$ cat config.mk
export PLATFORM = ihp-sg13g2
export DESIGN_NAME = mem_port_arbiter_flat
export DESIGN_NICKNAME = d
export VERILOG_FILES = /design/src/rtl/mem_port_arbiter_pkg.sv /design/src/rtl/mem_port_arbiter_if.sv /design/src/rtl/mem_port_arbiter_pick.sv /design/src/rtl/mem_port_arbiter.sv /design/src/flat_wrapper.sv
export SDC_FILE = /design/constraint.sdc
export NUM_CORES = 1
export LEC_CHECK = 0
export BUFFER_PORTS_ARGS = -buffer_cell sg13g2_buf_2
export CAP_MARGIN = 30
export CORE_ASPECT_RATIO = 0.7
export CORE_UTILIZATION = 50
export DETAILED_ROUTE_END_ITERATION = 10
export PLACE_DENSITY = 0.83
export SKIP_CTS_REPAIR_TIMING = 1
export SLEW_MARGIN = 5
export SYNTH_ARGS = -nofsm -noshare
export SYNTH_HDL_FRONTEND = slang
export SYNTH_SLANG_ARGS = --single-unit
$ cat constraint.sdc
create_clock -name clk -period 1.2 [get_ports clk]
set_input_delay 0.06 -clock clk [delete_from_list [all_inputs] [get_ports clk]]
set_output_delay 0.06 -clock clk [all_outputs]
set_load 0.05 [all_outputs]
$ cat src/rtl/mem_port_arbiter_pkg.sv
// Shared types for the MainMem port arbiter: FSM states, requester IDs, memory op codes.
package proc_pkg;

  typedef enum logic [1:0] {
    IDLE = 2'd0,
    BUSY = 2'd1,
    DONE = 2'd2
  } arb_state_t;

  typedef enum logic {
    REQ_I = 1'b0,
    REQ_D = 1'b1
  } req_id_t;

  typedef enum logic {
    OP_RD = 1'b0,
    OP_WR = 1'b1
  } mem_op_t;

  localparam int WAIT_W = 8;

  function automatic req_id_t other_req(input req_id_t id);
    return (id == REQ_I) ? REQ_D : REQ_I;
  endfunction

endpackage

$ cat src/rtl/mem_port_arbiter_if.sv
// MainMem port bundle: the arbiter is master (drives OE/WE/Addr/Data), memory is slave.
interface mem_port_arbiter_if #(
  parameter int ADDR_W = 32,
  parameter int DATA_W = 32
) ();
  logic              mem_read;
  logic              mem_write;
  logic [ADDR_W-1:0] mem_addr;
  logic [DATA_W-1:0] mem_wdata;
  logic [DATA_W-1:0] mem_rdata;
  logic              mem_ready;

  modport master (
    output mem_read, mem_write, mem_addr, mem_wdata,
    input  mem_rdata, mem_ready
  );

  modport slave (
    input  mem_read, mem_write, mem_addr, mem_wdata,
    output mem_rdata, mem_ready
  );
endinterface

$ cat src/rtl/mem_port_arbiter_pick.sv
// Combinational winner select between I and D requesters.
// MEM_ARB_RR_EN: ties resolved by the round-robin pointer; otherwise D always beats I.
module mem_arb_pick
  import proc_pkg::*;
(
  input  logic    i_req,
  input  logic    d_req,
`ifdef MEM_ARB_RR_EN
  input  req_id_t rr_ptr,
`endif
  output logic    grant_any,
  output req_id_t winner
);

  always_comb begin
    grant_any = i_req | d_req;
    winner    = REQ_I;
`ifdef MEM_ARB_RR_EN
    if (i_req && d_req) winner = rr_ptr;
    else if (d_req)     winner = REQ_D;
`else
    if (d_req) winner = REQ_D;
`endif
  end

endmodule

$ cat src/rtl/mem_port_arbiter.sv
// Arbitrates the single MainMem port between instruction fetch (I) and Cache2 (D), one transaction at a time.
// Optional round-robin arbitration with `define MEM_ARB_RR_EN (default: fixed D-over-I priority).
module mem_port_arbiter
  import proc_pkg::*;
#(
  parameter int ADDR_W   = 32,
  parameter int DATA_W   = 32,
  parameter int MAX_WAIT = 255
) (
  input  logic               clk,
  input  logic               reset,
  input  logic               i_rd,
  input  logic [ADDR_W-1:0]  i_addr,
  output logic               i_ack,
  output logic [DATA_W-1:0]  i_rdata,
  input  logic               d_rd,
  input  logic               d_wr,
  input  logic [ADDR_W-1:0]  d_addr,
  input  logic [DATA_W-1:0]  d_wdata,
  output logic               d_ack,
  output logic [DATA_W-1:0]  d_rdata,
  mem_port_arbiter_if.master mem,
  output logic               abort
);

  function automatic logic [WAIT_W-1:0] sat_inc(input logic [WAIT_W-1:0] v);
    return (v == '1) ? v : v + 1'b1;
  endfunction

  arb_state_t        state, state_nxt;
  req_id_t           win_q;
  mem_op_t           op_q;
  logic [ADDR_W-1:0] addr_q;
  logic [DATA_W-1:0] wdata_q;
  logic [DATA_W-1:0] i_rdata_q;
  logic [DATA_W-1:0] d_rdata_q;
  logic [WAIT_W-1:0] wait_q;
  logic              aborted_q;

  logic    grant_any;
  req_id_t winner;
  logic    timeout;

`ifdef MEM_ARB_RR_EN
  req_id_t rr_ptr_q;

  always_ff @(posedge clk or negedge reset) begin
    if (!reset)                         rr_ptr_q <= REQ_I;
    else if (state == IDLE && grant_any) rr_ptr_q <= other_req(winner);
  end

  mem_arb_pick u_pick (
    .i_req     (i_rd),
    .d_req     (d_rd | d_wr),
    .rr_ptr    (rr_ptr_q),
    .grant_any (grant_any),
    .winner    (winner)
  );
`else
  mem_arb_pick u_pick (
    .i_req     (i_rd),
    .d_req     (d_rd | d_wr),
    .grant_any (grant_any),
    .winner    (winner)
  );
`endif

  // Abort fires on the BUSY edge where the wait count would reach MAX_WAIT.
  assign timeout = (MAX_WAIT != 0) && ((int'(wait_q) + 1) == MAX_WAIT);

  // Stage boundary: FSM state register
  always_ff @(posedge clk or negedge reset) begin
    if (!reset) state <= IDLE;
    else        state <= state_nxt;
  end

  always_comb begin
    state_nxt = state;
    case (state)
      IDLE:    if (grant_any) state_nxt = BUSY;
      BUSY:    if (mem.mem_ready || timeout) state_nxt = DONE;
      DONE:    state_nxt = IDLE;
      default: state_nxt = IDLE;
    endcase
  end

  always_comb begin
    mem.mem_read  = 1'b0;
    mem.mem_write = 1'b0;
    i_ack         = 1'b0;
    d_ack         = 1'b0;
    abort         = 1'b0;
    case (state)
      BUSY: begin
        mem.mem_read  = (op_q == OP_RD);
        mem.mem_write = (op_q == OP_WR);
      end
      DONE: begin
        i_ack = (win_q == REQ_I);
        d_ack = (win_q == REQ_D);
        abort = aborted_q;
      end
      default: ;
    endcase
  end

  // Stage boundary: registered request (grant in IDLE) and response capture (BUSY)
  always_ff @(posedge clk or negedge reset) begin
    if (!reset) begin
      win_q     <= REQ_I;
      op_q      <= OP_RD;
      addr_q    <= '0;
      wdata_q   <= '0;
      i_rdata_q <= '0;
      d_rdata_q <= '0;
      wait_q    <= '0;
      aborted_q <= 1'b0;
    end else begin
      case (state)
        IDLE: if (grant_any) begin
          win_q     <= winner;
          wait_q    <= '0;
          aborted_q <= 1'b0;
          if (winner == REQ_D) begin
            addr_q  <= d_addr;
            wdata_q <= d_wdata;
            op_q    <= d_wr ? OP_WR : OP_RD;
          end else begin
            addr_q  <= i_addr;
            wdata_q <= '0;
            op_q    <= OP_RD;
          end
        end
        BUSY: begin
          if (mem.mem_ready) begin
            if (op_q == OP_RD) begin
              if (win_q == REQ_D) d_rdata_q <= mem.mem_rdata;
              else                i_rdata_q <= mem.mem_rdata;
            end
          end else if (timeout) begin
            aborted_q <= 1'b1;
            if (win_q == REQ_D) d_rdata_q <= '0;
            else                i_rdata_q <= '0;
          end else begin
            wait_q <= sat_inc(wait_q);
          end
        end
        default: ;
      endcase
    end
  end

  assign mem.mem_addr  = addr_q;
  assign mem.mem_wdata = wdata_q;
  assign i_rdata       = i_rdata_q;
  assign d_rdata       = d_rdata_q;

endmodule

$ cat src/flat_wrapper.sv
// flat-port wrapper written by rule: the top's interface ports become plain ports
module mem_port_arbiter_flat import proc_pkg::*;
#(
  parameter int ADDR_W   = 32,
  parameter int DATA_W   = 32,
  parameter int MAX_WAIT = 255
)
  (clk, reset, i_rd, i_addr, i_ack, i_rdata, d_rd, d_wr, d_addr, d_wdata, d_ack, d_rdata, abort, mem_mem_read, mem_mem_write, mem_mem_addr, mem_mem_wdata, mem_mem_rdata, mem_mem_ready);
  mem_port_arbiter_if #(.ADDR_W(ADDR_W), .DATA_W(DATA_W)) mem_i ();
  input  logic clk;
  input  logic reset;
  input  logic i_rd;
  input  logic [ADDR_W-1:0] i_addr;
  output logic i_ack;
  output logic [DATA_W-1:0] i_rdata;
  input  logic d_rd;
  input  logic d_wr;
  input  logic [ADDR_W-1:0] d_addr;
  input  logic [DATA_W-1:0] d_wdata;
  output logic d_ack;
  output logic [DATA_W-1:0] d_rdata;
  output logic abort;
  output wire logic [$bits(mem_i.mem_read)-1:0] mem_mem_read;
  output wire logic [$bits(mem_i.mem_write)-1:0] mem_mem_write;
  output wire logic [$bits(mem_i.mem_addr)-1:0] mem_mem_addr;
  output wire logic [$bits(mem_i.mem_wdata)-1:0] mem_mem_wdata;
  input wire logic [$bits(mem_i.mem_rdata)-1:0] mem_mem_rdata;
  input wire logic [$bits(mem_i.mem_ready)-1:0] mem_mem_ready;
  assign mem_mem_read = mem_i.mem_read;
  assign mem_mem_write = mem_i.mem_write;
  assign mem_mem_addr = mem_i.mem_addr;
  assign mem_mem_wdata = mem_i.mem_wdata;
  assign mem_i.mem_rdata = mem_mem_rdata;
  assign mem_i.mem_ready = mem_mem_ready;
  mem_port_arbiter #(.ADDR_W(ADDR_W), .DATA_W(DATA_W), .MAX_WAIT(MAX_WAIT)) u_core (.clk(clk), .reset(reset), .i_rd(i_rd), .i_addr(i_addr), .i_ack(i_ack), .i_rdata(i_rdata), .d_rd(d_rd), .d_wr(d_wr), .d_addr(d_addr), .d_wdata(d_wdata), .d_ack(d_ack), .d_rdata(d_rdata), .mem(mem_i), .abort(abort));
endmodule
$ cat ihp-sg13g2_excerpts/config.mk
# Some lines of ihp-sg13g2/config.mk
# A value set with ?= is a default, which the design's own settings replace.
export DONT_USE_CELLS += \
sg13g2_lgcp_1 \
sg13g2_sighold \
sg13g2_slgcp_1 \
sg13g2_dfrbp_2
export MIN_ROUTING_LAYER    ?= Metal2
export MAX_ROUTING_LAYER    ?= Metal5
$ cat ihp-sg13g2_excerpts/tech.lef
# Some lines of ihp-sg13g2/lef/sg13g2_tech.lef
LAYER Metal2
  TYPE ROUTING ;
  DIRECTION VERTICAL ;
  PITCH 0.48 ;
  WIDTH 0.20 ;
END Metal2
LAYER Metal3
  TYPE ROUTING ;
  DIRECTION HORIZONTAL ;
  PITCH 0.42 ;
  WIDTH 0.20 ;
END Metal3
LAYER Metal4
  TYPE ROUTING ;
  DIRECTION VERTICAL ;
  PITCH 0.48 ;
  WIDTH 0.20 ;
END Metal4
LAYER Metal5
  TYPE ROUTING ;
  DIRECTION HORIZONTAL ;
  PITCH 0.42 ;
  WIDTH 0.20 ;
END Metal5
# Some lines of ihp-sg13g2/lef/sg13g2_stdcell.lef
SITE CoreSite
  CLASS CORE ;
  SIZE 0.48 BY 3.78 ;
END CoreSite
$ cat ihp-sg13g2_excerpts/setRC.tcl
# Some lines of ihp-sg13g2/setRC.tcl
# Resistance in kohm and capacitance in pF, per um of wire. Final timing uses extracted values instead.
set_layer_rc -layer Metal2 -resistance 2.53519E-03 -capacitance 1.69121E-04
set_layer_rc -layer Metal3 -resistance 1.54329E-03 -capacitance 1.82832E-04
set_layer_rc -layer Metal4 -resistance 6.31424E-04 -capacitance 1.66454E-04
set_layer_rc -layer Metal5 -resistance 6.84051E-04 -capacitance 8.57431E-05
set_wire_rc -signal -resistance 2.07259E-03 -capacitance 1.73072E-04
set_wire_rc -clock -resistance 2.48603E-03 -capacitance 1.44812E-04
$ cat ihp-sg13g2_excerpts/cells.lib
/* Excerpt of the cell library that the flow read, with its values unchanged. It holds, for a
   selection of cell families, the type with the most total area after synthesis of the first run.
   Some cells of the worst setup path after layout of the first run are included. Some of that
   path's arcs have their delay table, with only the index points near the path's slews and loads.
   Further tables are examples, with their first few index points only. Other cells, attributes and
   tables are omitted. */
/* ihp-sg13g2/lib/sg13g2_stdcell_typ_1p20V_25C.lib */
library (sg13g2_stdcell_typ_1p20V_25C) {
  delay_model : table_lookup;
  capacitive_load_unit (1,pf);
  leakage_power_unit : "1pW";
  time_unit : "1ns";
  voltage_unit : "1V";
  nom_temperature : 25;
  nom_voltage : 1.2;
  operating_conditions (sg13g2_stdcell_typ_1p20V_25C) {
    process : 1;
    temperature : 25;
    voltage : 1.2;
  }
  power_lut_template (POWER_7x7ds1) {
    variable_1 : input_transition_time;
    variable_2 : total_output_net_capacitance;
  }
  lu_table_template (TIMING_DELAY_7x7ds1) {
    variable_1 : input_net_transition;
    variable_2 : total_output_net_capacitance;
  }
  power_lut_template (passive_POWER_7x1ds1) {
    variable_1 : input_transition_time;
  }
  cell (sg13g2_and2_2) {
    area : 10.8864;
    pin (X) {
      direction : "output";
      function : "(A*B)";
      timing () {
        related_pin : "A";
        timing_sense : positive_unate;
        timing_type : combinational;
        cell_rise (TIMING_DELAY_7x7ds1) {
          index_1 ("0.0186, 0.0966");
          index_2 ("0.001, 0.0468");
          values ( \
            "0.0820807, 0.159907", \
            "0.118442, 0.19711" \
          );
        }
      }
    }
    pin (A) {
      direction : "input";
      capacitance : 0.00253864;
    }
    pin (B) {
      direction : "input";
      capacitance : 0.00255322;
    }
  }
  cell (sg13g2_and4_2) {
    area : 16.3296;
    pin (X) {
      direction : "output";
      function : "(A*B*C*D)";
      timing () {
        related_pin : "B";
        timing_sense : positive_unate;
        timing_type : combinational;
        cell_rise (TIMING_DELAY_7x7ds1) {
          index_1 ("0.0186, 0.0966");
          index_2 ("0.001, 0.0468, 0.078");
          values ( \
            "0.155848, 0.25536, 0.30266", \
            "0.186775, 0.286222, 0.333966" \
          );
        }
      }
      timing () {
        related_pin : "C";
        timing_sense : positive_unate;
        timing_type : combinational;
        cell_rise (TIMING_DELAY_7x7ds1) {
          index_1 ("0.0186, 0.0966");
          index_2 ("0.0468, 0.078, 0.1296");
          values ( \
            "0.26281, 0.310518, 0.384186", \
            "0.292539, 0.340481, 0.414482" \
          );
        }
      }
    }
    pin (A) {
      direction : "input";
      capacitance : 0.00237367;
    }
    pin (B) {
      direction : "input";
      capacitance : 0.00249258;
    }
    pin (C) {
      direction : "input";
      capacitance : 0.00249039;
    }
    pin (D) {
      direction : "input";
      capacitance : 0.0024971;
    }
  }
  cell (sg13g2_buf_2) {
    area : 9.072;
    pin (X) {
      direction : "output";
      function : "A";
      timing () {
        related_pin : "A";
        timing_sense : positive_unate;
        timing_type : combinational;
        cell_rise (TIMING_DELAY_7x7ds1) {
          index_1 ("0.0966, 0.174");
          index_2 ("0.001, 0.0468, 0.078");
          values ( \
            "0.0935084, 0.164723, 0.20844", \
            "0.117733, 0.190429, 0.234213" \
          );
        }
      }
    }
    pin (A) {
      direction : "input";
      capacitance : 0.00261926;
    }
  }
  cell (sg13g2_dfrbpq_1) {
    area : 48.9888;
    cell_leakage_power : 510.516;
    pin (Q) {
      direction : "output";
      function : "IQ";
      timing () {
        related_pin : "CLK";
        timing_sense : non_unate;
        timing_type : rising_edge;
        cell_rise (TIMING_DELAY_7x7ds1) {
          index_1 ("0.0186, 0.0966, 0.174");
          index_2 ("0.001, 0.0234, 0.039");
          values ( \
            "0.156312, 0.221556, 0.264872", \
            "0.193883, 0.259702, 0.303134", \
            "0.219552, 0.28525, 0.328671" \
          );
        }
      }
    }
    pin (CLK) {
      direction : "input";
      capacitance : 0.00276968;
      internal_power () {
        rise_power (passive_POWER_7x1ds1) {
          index_1 ("0.0186, 0.0966, 0.174");
          values ( \
            "0.0110468, 0.0106605, 0.0106869" \
          );
        }
      }
    }
    pin (D) {
      direction : "input";
      capacitance : 0.00141962;
    }
    pin (RESET_B) {
      direction : "input";
      capacitance : 0.00508666;
    }
    ff (IQ,IQN) {
      clear : "RESET_B'";
      clocked_on : "CLK";
      next_state : "D";
    }
  }
  cell (sg13g2_mux2_1) {
    area : 18.144;
    cell_leakage_power : 246.339;
    pin (X) {
      direction : "output";
      function : "(!S*A0)+(S*A1)";
      internal_power () {
        related_pin : "S";
        rise_power (POWER_7x7ds1) {
          index_1 ("0.0186, 0.0966, 0.174");
          index_2 ("0.001, 0.0234");
          values ( \
            "0.00907677, 0.00945737", \
            "0.00898543, 0.00934673", \
            "0.00895423, 0.00924473" \
          );
        }
      }
    }
    pin (A0) {
      direction : "input";
      capacitance : 0.00278055;
    }
    pin (A1) {
      direction : "input";
      capacitance : 0.00288461;
    }
    pin (S) {
      direction : "input";
      capacitance : 0.00505031;
    }
  }
  cell (sg13g2_nand2_1) {
    area : 7.2576;
    cell_leakage_power : 81.2456;
    pin (Y) {
      direction : "output";
      function : "!(A*B)";
    }
    pin (A) {
      direction : "input";
      capacitance : 0.00288593;
    }
    pin (B) {
      direction : "input";
      capacitance : 0.00297812;
    }
  }
  cell (sg13g2_o21ai_1) {
    area : 9.072;
    cell_leakage_power : 126.64;
    pin (Y) {
      direction : "output";
      function : "!((A1+A2)*B1)";
      timing () {
        related_pin : "A1";
        timing_sense : negative_unate;
        timing_type : combinational;
        cell_fall (TIMING_DELAY_7x7ds1) {
          index_1 ("0.0186, 0.0966, 0.174");
          index_2 ("0.001, 0.0234");
          values ( \
            "0.0463427, 0.141384", \
            "0.0732122, 0.176555", \
            "0.089886, 0.206298" \
          );
        }
      }
    }
    pin (A1) {
      direction : "input";
      capacitance : 0.00337155;
    }
    pin (A2) {
      direction : "input";
      capacitance : 0.0033406;
    }
    pin (B1) {
      direction : "input";
      capacitance : 0.00320963;
    }
  }
}
### Cells and area after synthesis of the first run, for the excerpt's cell types

Instances and area
* dfrbpq_1: number 141, area of all instances 6907.4 um^2
* mux2_1: number 66, area of all instances 1197.5 um^2
* o21ai_1: number 71, area of all instances 644.1 um^2
* nand2_1: number 66, area of all instances 479.0 um^2
* buf_2: number 13, area of all instances 117.9 um^2
* and2_2: number 1, area of all instances 10.9 um^2
* other types (24): number 224, area of all instances 2085.4 um^2
* all cells: number 582, area of all instances 11442.2 um^2

### Cell delays on the worst setup path of the routed design of the first run

With extracted wires. A load is pins plus wire; the timer also models wire resistance, so a delay can differ from the table's value at that load.

* path kind: reg-to-reg
* clock arrival at the launching flip-flop: 0.3578 ns

Arcs
* dfrbpq_1: timing arc CLK to Q, edge in and out rise to rise, input wire delay 0.0000 ns, slew at the input 0.0250 ns, fanout 4, load capacitance 0.0166 pF, cell delay 0.2049 ns, arrival at the output 0.5627 ns
* and4_2: timing arc B to X, edge in and out rise to rise, input wire delay 0.0002 ns, slew at the input 0.0756 ns, fanout 4, load capacitance 0.0217 pF, cell delay 0.2232 ns, arrival at the output 0.7860 ns
* and2_2: timing arc A to X, edge in and out rise to rise, input wire delay 0.0004 ns, slew at the input 0.0766 ns, fanout 2, load capacitance 0.0094 pF, cell delay 0.1235 ns, arrival at the output 0.9099 ns
* and4_2: timing arc C to X, edge in and out rise to rise, input wire delay 0.0001 ns, slew at the input 0.0386 ns, fanout 6, load capacitance 0.0579 pF, cell delay 0.2869 ns, arrival at the output 1.1969 ns
* buf_2: timing arc A to X, edge in and out rise to rise, input wire delay 0.0005 ns, slew at the input 0.1446 ns, fanout 5, load capacitance 0.0325 pF, cell delay 0.1577 ns, arrival at the output 1.3551 ns
* o21ai_1: timing arc A1 to Y, edge in and out rise to fall, input wire delay 0.0006 ns, slew at the input 0.0777 ns, fanout 1, load capacitance 0.0048 pF, cell delay 0.0840 ns, arrival at the output 1.4397 ns

* arrival: 1.4398 ns
* data required time: 1.4332 ns
* path slack: -0.0065 ns

==> impl_metrics.tcl, run 1 <==
set metrics [dict create \
    synth-simple-area-share_pct 10.6 \
    synth_nets 716 \
    slew_headroom_pct 86.9 \
    worstSkewPairLatency_ps 360 \
    worst_ir_drop_vdd_mv 17.8 \
    drive_gt1_share_pct 34.0 \
    skew_ps 6.04 \
    drt_iter0_drc 512 \
    die_area_sq_mm 0.0349 \
    p_sw_mw 8.34 \
    drc 0 \
    post_synth.cell_area_avg_sq_um 19.7 \
    netlist_instances 582 \
    track_usage_pct 10.3 \
    setup_slack_ps -6.52 \
    placed_cells 892 \
    die_w_um 216 \
    seqPwrFrac_pct 41.3 \
    hp-start "d_addr[3]" \
    combPwrFrac_pct 35.4 \
    synth.yosys.seq_area_share_pct 60.4 \
    synth_ff_type "dfrbpq_1" \
    cts_tree "done" \
    crit_chain "and4_2, and2_2, and4_2, buf_2, o21ai_1" \
    nets 1204 \
    metal2Wirelength_um 20300 \
    hold_violations 0 \
    regToRegEndpoint "u_core.d_rdata[14]" \
    whs_endpoint "u_core.mem.mem_addr[3]" \
    grt_max_degree 17 \
    violations "max-fanout violations, negative setup slack" \
    finalCritPeriodShare_pct 101 \
    die-height_um 162 \
    max_cap_violations 0 \
    p_per_area_mw_per_mm2 1380 \
    rows 33 \
    rr_startpoint "u_core.wait_q[5]" \
    reg2reg_depth 5 \
    n_tap_cell 0 \
    crit_top_cell "and4_2" \
    critPathTopFamily "simple AND/OR/NAND/NOR gates" \
    ios 267 \
    drt_pass1_iterations 4 \
    grt.overflow.total 0 \
    swShare_pct 33.9 \
    clkSinkCount 141 \
    antenna_left 0 \
    metal4_length_um 1760 \
    grt_pass1_wl_um 41000 \
    routed_wl_um 34200 \
    synth_comb_area_leader "simple AND/OR/NAND/NOR gates" \
    p_int_mw 16.3 \
    area_growth_syn_to_layout_pct 55.4 \
    root_buffer "buf_8" \
    synth-seq-cells 141 \
    r2r_slack_ps -7 \
    fin_cells 1081 \
    final_util_pct 79.0 \
    cp_num_buf_inv 1 \
    antenna_found_initial 0 \
    hold_depth 3 \
    worst-setup-path-type "flop to flop" \
    n_antenna_cell 0 \
    fmax_mhz 829 \
    outcome "complete, but fails checks" \
    drv_fanout 1 \
    num_vias 6411 \
    cp-end-kind "flop" \
    cts.clk_slew.worst_paths_ps 20 \
    setup_viol 3 \
    viasPerCell 5.93 \
    hpwl_um 22200 \
    numCtsBuffers 49 \
    place_ws_ps -21.8 \
    crit_slowest_cell "and4_2" \
    n_fill_cell 804 \
    arrival_ps 1440 \
    h-tree-depth 5 \
    hold_path.class "primary input to flop" \
    core_area_sq_mm 0.0225 \
    pwr-share-clk_pct 23.3 \
    rsz0062_at_grt "true" \
    routed-wl-metal3_um 12200 \
    clk_path_buf_depth 3 \
    required_ps 1430 \
    grt_pass1_vias 5687 \
    synth-compound-area-share_pct 10.1 \
    p_leak_nw 491 \
    ys_warn_count 1 \
    slowest_delay_ps 290 \
    synth_mux_area_share_pct 10.5 \
    critPathMaxFanout 6 \
    gp_congestion 0.558 \
    initial_core_util_pct 50.8 \
    synth_cell_types 30 \
    worst_setup_path_start_kind "flop" \
    synthXorXnorAreaFrac_pct 0 \
    io_buffers 266 \
    synth_area_sq_mm 0.0114 \
    avgRoutedWirePerCell_um 31.7 \
    fin_crit_ps 1210 \
    worst_pin_slew_ps 327 \
    slew_violations 0 \
]
tightest hold or removal path, stage by stage:
cell and delay (ps):
buf_2 50, mux2_1 100, mux2_1 90
state kept, by name, indices dropped and copies added, names as in the netlist:
name	cells
u_core.i_rdata	32
u_core.win_q	1
u_core.state	2
u_core.d_rdata	32
u_core.mem.mem_addr	32
u_core.wait_q	8
u_core.aborted_q	1
u_core.op_q	1
u_core.mem.mem_wdata	32
worst max path at each step:
stage,start,to,cells after the start
2_1_floorplan,u_core.wait_q[6],u_core.d_rdata[21],8
3_3_place_gp,u_core.wait_q[6],u_core.d_rdata[14],5
3_5_place_dp,u_core.wait_q[6],u_core.d_rdata[31],5
4_1_cts,u_core.state[0],mem_mem_write,4
5_1_grt,d_wr,u_core.mem.mem_wdata[4],8
6_report,u_core.wait_q[5],u_core.d_rdata[14],5
Yosys cell counts (all sizes together) (3+ instances only):
cell type  count  share of area, %
dfrbpq       141                60
inv           71               3.4
o21ai         71               5.6
mux2          66                10
nand2         66               4.2
buf           42               5.1
nand2b        36               2.9
a22oi         32               3.0
a21oi         11              0.92
nor3          10              0.86
and2           6              0.49
nor2           6              0.41
or2            6              0.48
a21o           5              0.55
nor2b          3              0.27
cell families after synthesis:
family                 count (synthesis)
AO/OA/AOI/OAI                        119
buffers and inverters                113
flip-flops                           141
multiplexers                          66
AND/OR/NAND/NOR                      143
metal layers:
layer | global-route usage, % | vias to the layer above | share of wire, %
Metal2 | 27.3 | 3106 | 59
Metal3 | 15.1 | 276 | 36
Metal5 | 0 | - | 0
Metal1 | - | 3029 | -
Metal4 | 0.176 | 0 | 5.2
layout by cell type, fill, tap and decap left out:
cell type | Yosys | routed
nor4_1 | 2 | 2
nand3_1 | 2 | 2
and4_2 | 0 | 2
nand2b_1 | 36 | 36
nor2b_2 | 1 | 3
dfrbpq_2 | 0 | 3
a21oi_2 | 1 | 1
nor3_2 | 1 | 2
nor2_2 | 1 | 1
and2_2 | 1 | 1
inv_1 | 71 | 84
mux2_1 | 66 | 66
buf_8 | 11 | 44
buf_16 | 1 | 16
dlygate4sd3_1 | 0 | 121
dfrbpq_1 | 141 | 138
nand2_1 | 66 | 66
nor2_1 | 5 | 5
and3_2 | 1 | 1
buf_1 | 12 | 54
and2_1 | 5 | 5
buf_2 | 13 | 287
nand4_1 | 2 | 2
a21oi_1 | 10 | 10
a22oi_1 | 32 | 32
a21o_1 | 5 | 5
nand3b_1 | 1 | 1
o21ai_1 | 71 | 71
buf_4 | 5 | 6
nor3_1 | 9 | 8
or2_1 | 6 | 6
through the flow:
step	total power, mW	instance area, sq um	setup TNS, ps	hold WS [ps]
after global placement	18.2	14100	0	228
after CTS	24.1	15700	-14.3	-152
after global routing	25.4	17800	-845	11.3
after detailed placement	18.4	14100	-79.3	231
after floorplan	15.7	11400	0	156
final	24.6	17800	-12.3	15.0
cell type report:
cell class                      instances  area, sq um  share of cell area [%]
Sequential cell                       141         6910                    38.9
Clock buffer                           49         1500                    8.46
Inverter                               71          386                    2.17
Clock inverter                         13         70.8                   0.398
Timing Repair Buffer                  479         5320                    29.9
Multi-Input combinational cell        328         3590                    20.2
power groups by stage:
stage	clock, mW	combinational, mW	sequential [mW]
after detailed placement	0	8.25	10.1
after global routing	5.98	9.14	10.3
after global placement	0	8.10	10.1
final	5.74	8.71	10.2
after floorplan	0	2.38	13.3
after CTS	5.72	8.26	10.1
(Power assumes the default switching activity.)
==> run 2: changes to the inputs <==
--- a/config.mk
+++ b/config.mk
@@ -8,9 +8,9 @@
 export BUFFER_PORTS_ARGS = -buffer_cell sg13g2_buf_2
 export CAP_MARGIN = 30
 export CORE_ASPECT_RATIO = 0.7
-export CORE_UTILIZATION = 50
+export CORE_UTILIZATION = 45
 export DETAILED_ROUTE_END_ITERATION = 10
-export PLACE_DENSITY = 0.83
+export PLACE_DENSITY = 0.76
 export SKIP_CTS_REPAIR_TIMING = 1
 export SLEW_MARGIN = 5
 export SYNTH_ARGS = -nofsm -noshare
==> impl_metrics.tcl, run 2 (synthesis gave the netlist of run 1 again) <==
set metrics [dict create \
    outcome "complete, but fails checks" \
    violations "negative hold slack, max-fanout violations" \
    io_buffers 266 \
    drt_iter0_drc 406 \
    track_usage_pct 9.54 \
    core_area_sq_mm 0.0244 \
    whs_endpoint "u_core.mem.mem_addr[13]" \
    crit_chain "and4_1, and2_2, and4_1, buf_2, buf_8, o21ai_1" \
    numCtsBuffers 49 \
    seq_area_sq_mm 0.00691 \
    worstSkewPairLatency_ps 360 \
    nets 1212 \
    arrival_ps 1410 \
    worst_pin_slew_ps 301 \
    cts.clk_slew.worst_paths_ps 30 \
    die_w_um 226 \
    drv_fanout 1 \
    multi_input_comb_area_sq_mm 0.00357 \
    viasPerCell 5.61 \
    avgRoutedWirePerCell_um 29.4 \
    final_cell_mix "buf_2, dfrbpq_1, dlygate4sd3_1, inv_1, o21ai_1" \
    rows 34 \
    final_common_cell "buf_2" \
    clkSinkCount 141 \
    h-tree-depth 5 \
    ios 267 \
    antenna_found_initial 0 \
    r2r_slack_ps 30 \
    final_util_pct 73.0 \
    seqPwrFrac_pct 41.5 \
    slew_violations 0 \
    crit_slowest_cell "dfrbpq_1" \
    placed_area_sq_mm 0.0142 \
    drc 0 \
    critPathMaxFanout 8 \
    antenna_left 0 \
    p_int_mw 16.3 \
    drive_gt1_share_pct 33.7 \
    hold_violations 2 \
    setup_viol 0 \
    required_ps 1440 \
    cts_tree "done" \
    hpwl_um 22200 \
    final_cell_area_sq_mm 0.0178 \
    skew_ps 8.64 \
    cp-end-kind "flop" \
    finalPower_mw 24.4 \
    slew_headroom_pct 88.0 \
    rsz0062_at_grt "true" \
    swShare_pct 33.4 \
    worst_ir_drop_vdd_mv 22.1 \
    regToRegEndpoint "u_core.d_rdata[26]" \
    root_buffer "buf_8" \
    die-height_um 168 \
    grt.overflow.total 0 \
    reg2reg_depth 6 \
    initial_core_util_pct 46.8 \
    grt_pass1_vias 5777 \
    p_per_area_mw_per_mm2 1370 \
    p_sw_mw 8.16 \
    clk_path_buf_depth 3 \
    fin_crit_ps 1170 \
    gp_congestion 0.551 \
    pwr-share-clk_pct 23.3 \
    finalCritPeriodShare_pct 97.8 \
    grt_max_degree 17 \
    hold_path.class "primary input to flop" \
    hp-start "d_addr[13]" \
    p_leak_nw 605 \
    worst-setup-path-type "flop to flop" \
    n_tap_cell 0 \
    slowest_delay_ps 200 \
    critPathTopFamily "simple AND/OR/NAND/NOR gates" \
    grt_pass1_wl_um 41600 \
    die_area_sq_mm 0.0380 \
    rr_startpoint "u_core.wait_q[6]" \
    crit_top_cell "and4_1" \
    routed_wl_um 32000 \
    n_fill_cell 980 \
    cp_num_buf_inv 2 \
    drt_pass1_iterations 5 \
    n_antenna_cell 0 \
    area_growth_syn_to_layout_pct 55.7 \
    max_cap_violations 0 \
    hold_depth 3 \
    combPwrFrac_pct 35.2 \
    num_vias 6105 \
    fmax_mhz 852 \
    whs_ps -2.64 \
    worst_setup_path_start_kind "flop" \
]
[run 2: metal layers]
layer	share of wire, %	wire length [um]	GRT usage (%)
Metal5	0	0	0
Metal3	37	11900	14.3
Metal4	3.2	1020	0
Metal2	60	19100	25.1
[run 2: stage by stage]
step	instances	worst slack [ps]	TNS [ps]	hold WS [ps]
after floorplan	582	87.7	0	156
final	1089	26.5	0	-2.64
after CTS	959	-45.8	-543	-159
after global routing	1089	-45.3	-450	-20.3
after detailed placement	897	-53.6	-496	234
after global placement	897	35.6	0	228
[run 2: power groups by stage]
stage / clock network (mW) / registers [mW] / logic [mW]
global route: 5.97 / 10.3 / 9.07
floorplan: 0 / 13.3 / 2.38
global placement: 0 / 10.1 / 8.13
CTS: 5.74 / 10.1 / 8.25
detailed placement: 0 / 10.1 / 8.23
finish: 5.68 / 10.1 / 8.59
[run 2: worst min-delay path, cell delays in order]
cell and delay, ps:
buf_2 60, mux2_1 90, mux2_1 80
[run 2: worst max path at each step]
stage | startpoint | end | slack (ps) | depth (start not counted)
floorplan | u_core.wait_q[6] | u_core.d_rdata[21] | 90 | 8
global placement | u_core.wait_q[2] | u_core.i_rdata[26] | 40 | 5
detailed placement | u_core.wait_q[2] | u_core.i_rdata[19] | -50 | 5
CTS | u_core.wait_q[2] | u_core.i_rdata[9] | -50 | 5
global route | u_core.wait_q[5] | u_core.d_rdata[21] | -50 | 6
finish | u_core.wait_q[6] | u_core.d_rdata[26] | 30 | 6
[run 2: final cells by class]
| type | count | share of cell area [%] |
|---|---|---|
| flip-flops and latches | 141 | 38.8 |
| clock inverters | 13 | 0.397 |
| repair buffers | 487 | 30.2 |
| clock buffers | 49 | 8.44 |
| inverters | 71 | 2.17 |
| multi-input cells | 328 | 20.0 |
==> run 3: changes to the inputs <==
--- a/config.mk
+++ b/config.mk
@@ -11,6 +11,7 @@
 export CORE_UTILIZATION = 45
 export DETAILED_ROUTE_END_ITERATION = 10
 export PLACE_DENSITY = 0.76
+export SETUP_SLACK_MARGIN = 0.1
 export SKIP_CTS_REPAIR_TIMING = 1
 export SLEW_MARGIN = 5
 export SYNTH_ARGS = -nofsm -noshare
==> impl_metrics.tcl, run 3 (synthesis gave the netlist of run 1 again) <==
set metrics [dict create \
    metal4_length_um 1390 \
    arrival_ps 1300 \
    routed-wl-metal3_um 12100 \
    routed_wl_um 32700 \
    skew_ps 4.80 \
    drt_pass1_iterations 4 \
    endpoint "u_core.i_rdata[5]" \
    drc 0 \
    worst_pin_slew_ps 337 \
    h-tree-depth 5 \
    drv_fanout 1 \
    reg2reg_depth 6 \
    fin_cells 1110 \
    placed_cells 901 \
    n_tap_cell 0 \
    final_cell_area_sq_mm 0.0182 \
    n_antenna_cell 0 \
    slew_violations 0 \
    grt.overflow.total 0 \
    cp-end-kind "flop" \
    p_per_area_mw_per_mm2 1350 \
    violations "max-fanout violations" \
    rows 34 \
    gp_congestion 0.549 \
    nets 1233 \
    antenna_left 0 \
    slew_headroom_pct 86.6 \
    worst_setup_path_start_kind "flop" \
    grt_max_degree 17 \
    root_buffer "buf_8" \
    hpwl_um 22200 \
    cts.clk_slew.worst_paths_ps 30 \
    max_cap_violations 0 \
    setup_viol 0 \
    io_buffers 266 \
    num_vias 6330 \
    fmax_mhz 936 \
    setup_slack_ps 132 \
    finalCritPeriodShare_pct 89.0 \
    antenna_found_initial 0 \
    hold_violations 0 \
    die_area_sq_mm 0.0380 \
    final_cell_mix "buf_2, dfrbpq_1, dlygate4sd3_1, inv_1, o21ai_1" \
    r2r_slack_ps 130 \
    startpoint "u_core.state[0]" \
    viasPerCell 5.70 \
    highest_layer "Metal5" \
    place_ws_ps -28.3 \
    avgRoutedWirePerCell_um 29.5 \
    cts_tree "done" \
    clk_path_buf_depth 3 \
    clkSinkCount 141 \
    fin_crit_ps 1070 \
    worst-setup-path-type "flop to flop" \
    area_growth_syn_to_layout_pct 59.0 \
    required_ps 1440 \
    drive_gt1_share_pct 34.3 \
    grt_pass1_vias 5787 \
    die-height_um 168 \
    drt_iter0_drc 411 \
    rr_startpoint "u_core.state[0]" \
    metal2Wirelength_um 19200 \
    p_leak_nw 591 \
    initial_core_util_pct 46.8 \
    grt_pass1_wl_um 41100 \
    final_common_cell "buf_2" \
    critPathMaxFanout 7 \
    hold_path.class "primary input to flop" \
    core_area_sq_mm 0.0244 \
    finalPower_mw 24.6 \
    die_w_um 226 \
    rsz0062_at_grt "true" \
    worstSkewPairLatency_ps 360 \
    placed_area_sq_mm 0.0141 \
    numCtsBuffers 49 \
    track_usage_pct 9.39 \
    worst_ir_drop_vdd_mv 40.3 \
    outcome "complete, but fails checks" \
    regToRegEndpoint "u_core.i_rdata[5]" \
    ios 267 \
]
==> run 3: cell count changes in the layout (fill, tap and decap cells not counted), moves of 2 or more <==
| cell | previous run | this run |
|---|---|---|
| buf_1 | 56 | 68 |
| buf_8 | 42 | 51 |
| dlygate4sd3_1 | 122 | 129 |
| buf_4 | 8 | 4 |
| dfrbpq_1 | 139 | 135 |
| dfrbpq_2 | 2 | 6 |
| buf_2 | 292 | 289 |
| nand2b_1 | 35 | 33 |
| nand2b_2 | 1 | 3 |
| nor2_1 | 5 | 3 |
| nor2_2 | 1 | 3 |
==> run 3: cell type report <==
class	count	area, sq um
multi-input cells	328	3610
repair buffers	508	5700
fillers	954	6240
inverters	71	386
clock inverters	13	70.8
clock buffers	49	1500
flip-flops and latches	141	6920
==> run 3: power by group <==
group	switching [mW]	internal, mW	total, mW
combinational	5.70	3.09	8.79
sequential	0.828	9.34	10.2
clock	1.70	3.98	5.68
total	8.23	16.4	24.6
==> run 3: per-layer routing <==
metal	global-route usage, %	vias up
Metal1	-	3092
Metal2	24.7	3025
Metal3	14.1	211
Metal4	0	2
Metal5	0	-
==> run 3: metrics by stage <==
step | hold slack, ps | util (%) | TNS (ps)
detailed placement | 229 | 57.8 | -28.3
global placement | 229 | 57.8 | 0
CTS | -154 | 64.2 | -57.2
finish | 4.16 | 74.5 | 0
global route | -2.33 | 74.5 | 0
floorplan | 156 | - | 0
==> run 3: worst min-delay path by stage <==
stage | start | end | cells past startpoint
2_1_floorplan | reset | u_core.aborted_q | 0
3_3_place_gp | mem_mem_rdata[23] | u_core.i_rdata[23] | 3
3_5_place_dp | mem_mem_rdata[1] | u_core.i_rdata[1] | 3
4_1_cts | mem_mem_rdata[25] | u_core.d_rdata[25] | 3
5_1_grt | i_addr[5] | u_core.mem.mem_addr[5] | 3
6_report | i_addr[5] | u_core.mem.mem_addr[5] | 3
==> run 3: worst max-delay path: stages, from the launching register on <==
cell      delay, ps
dfrbpq_2        210
nor2b_2         170
nand4_1         170
a21oi_2         110
buf_8           110
buf_1           100
o21ai_1          70
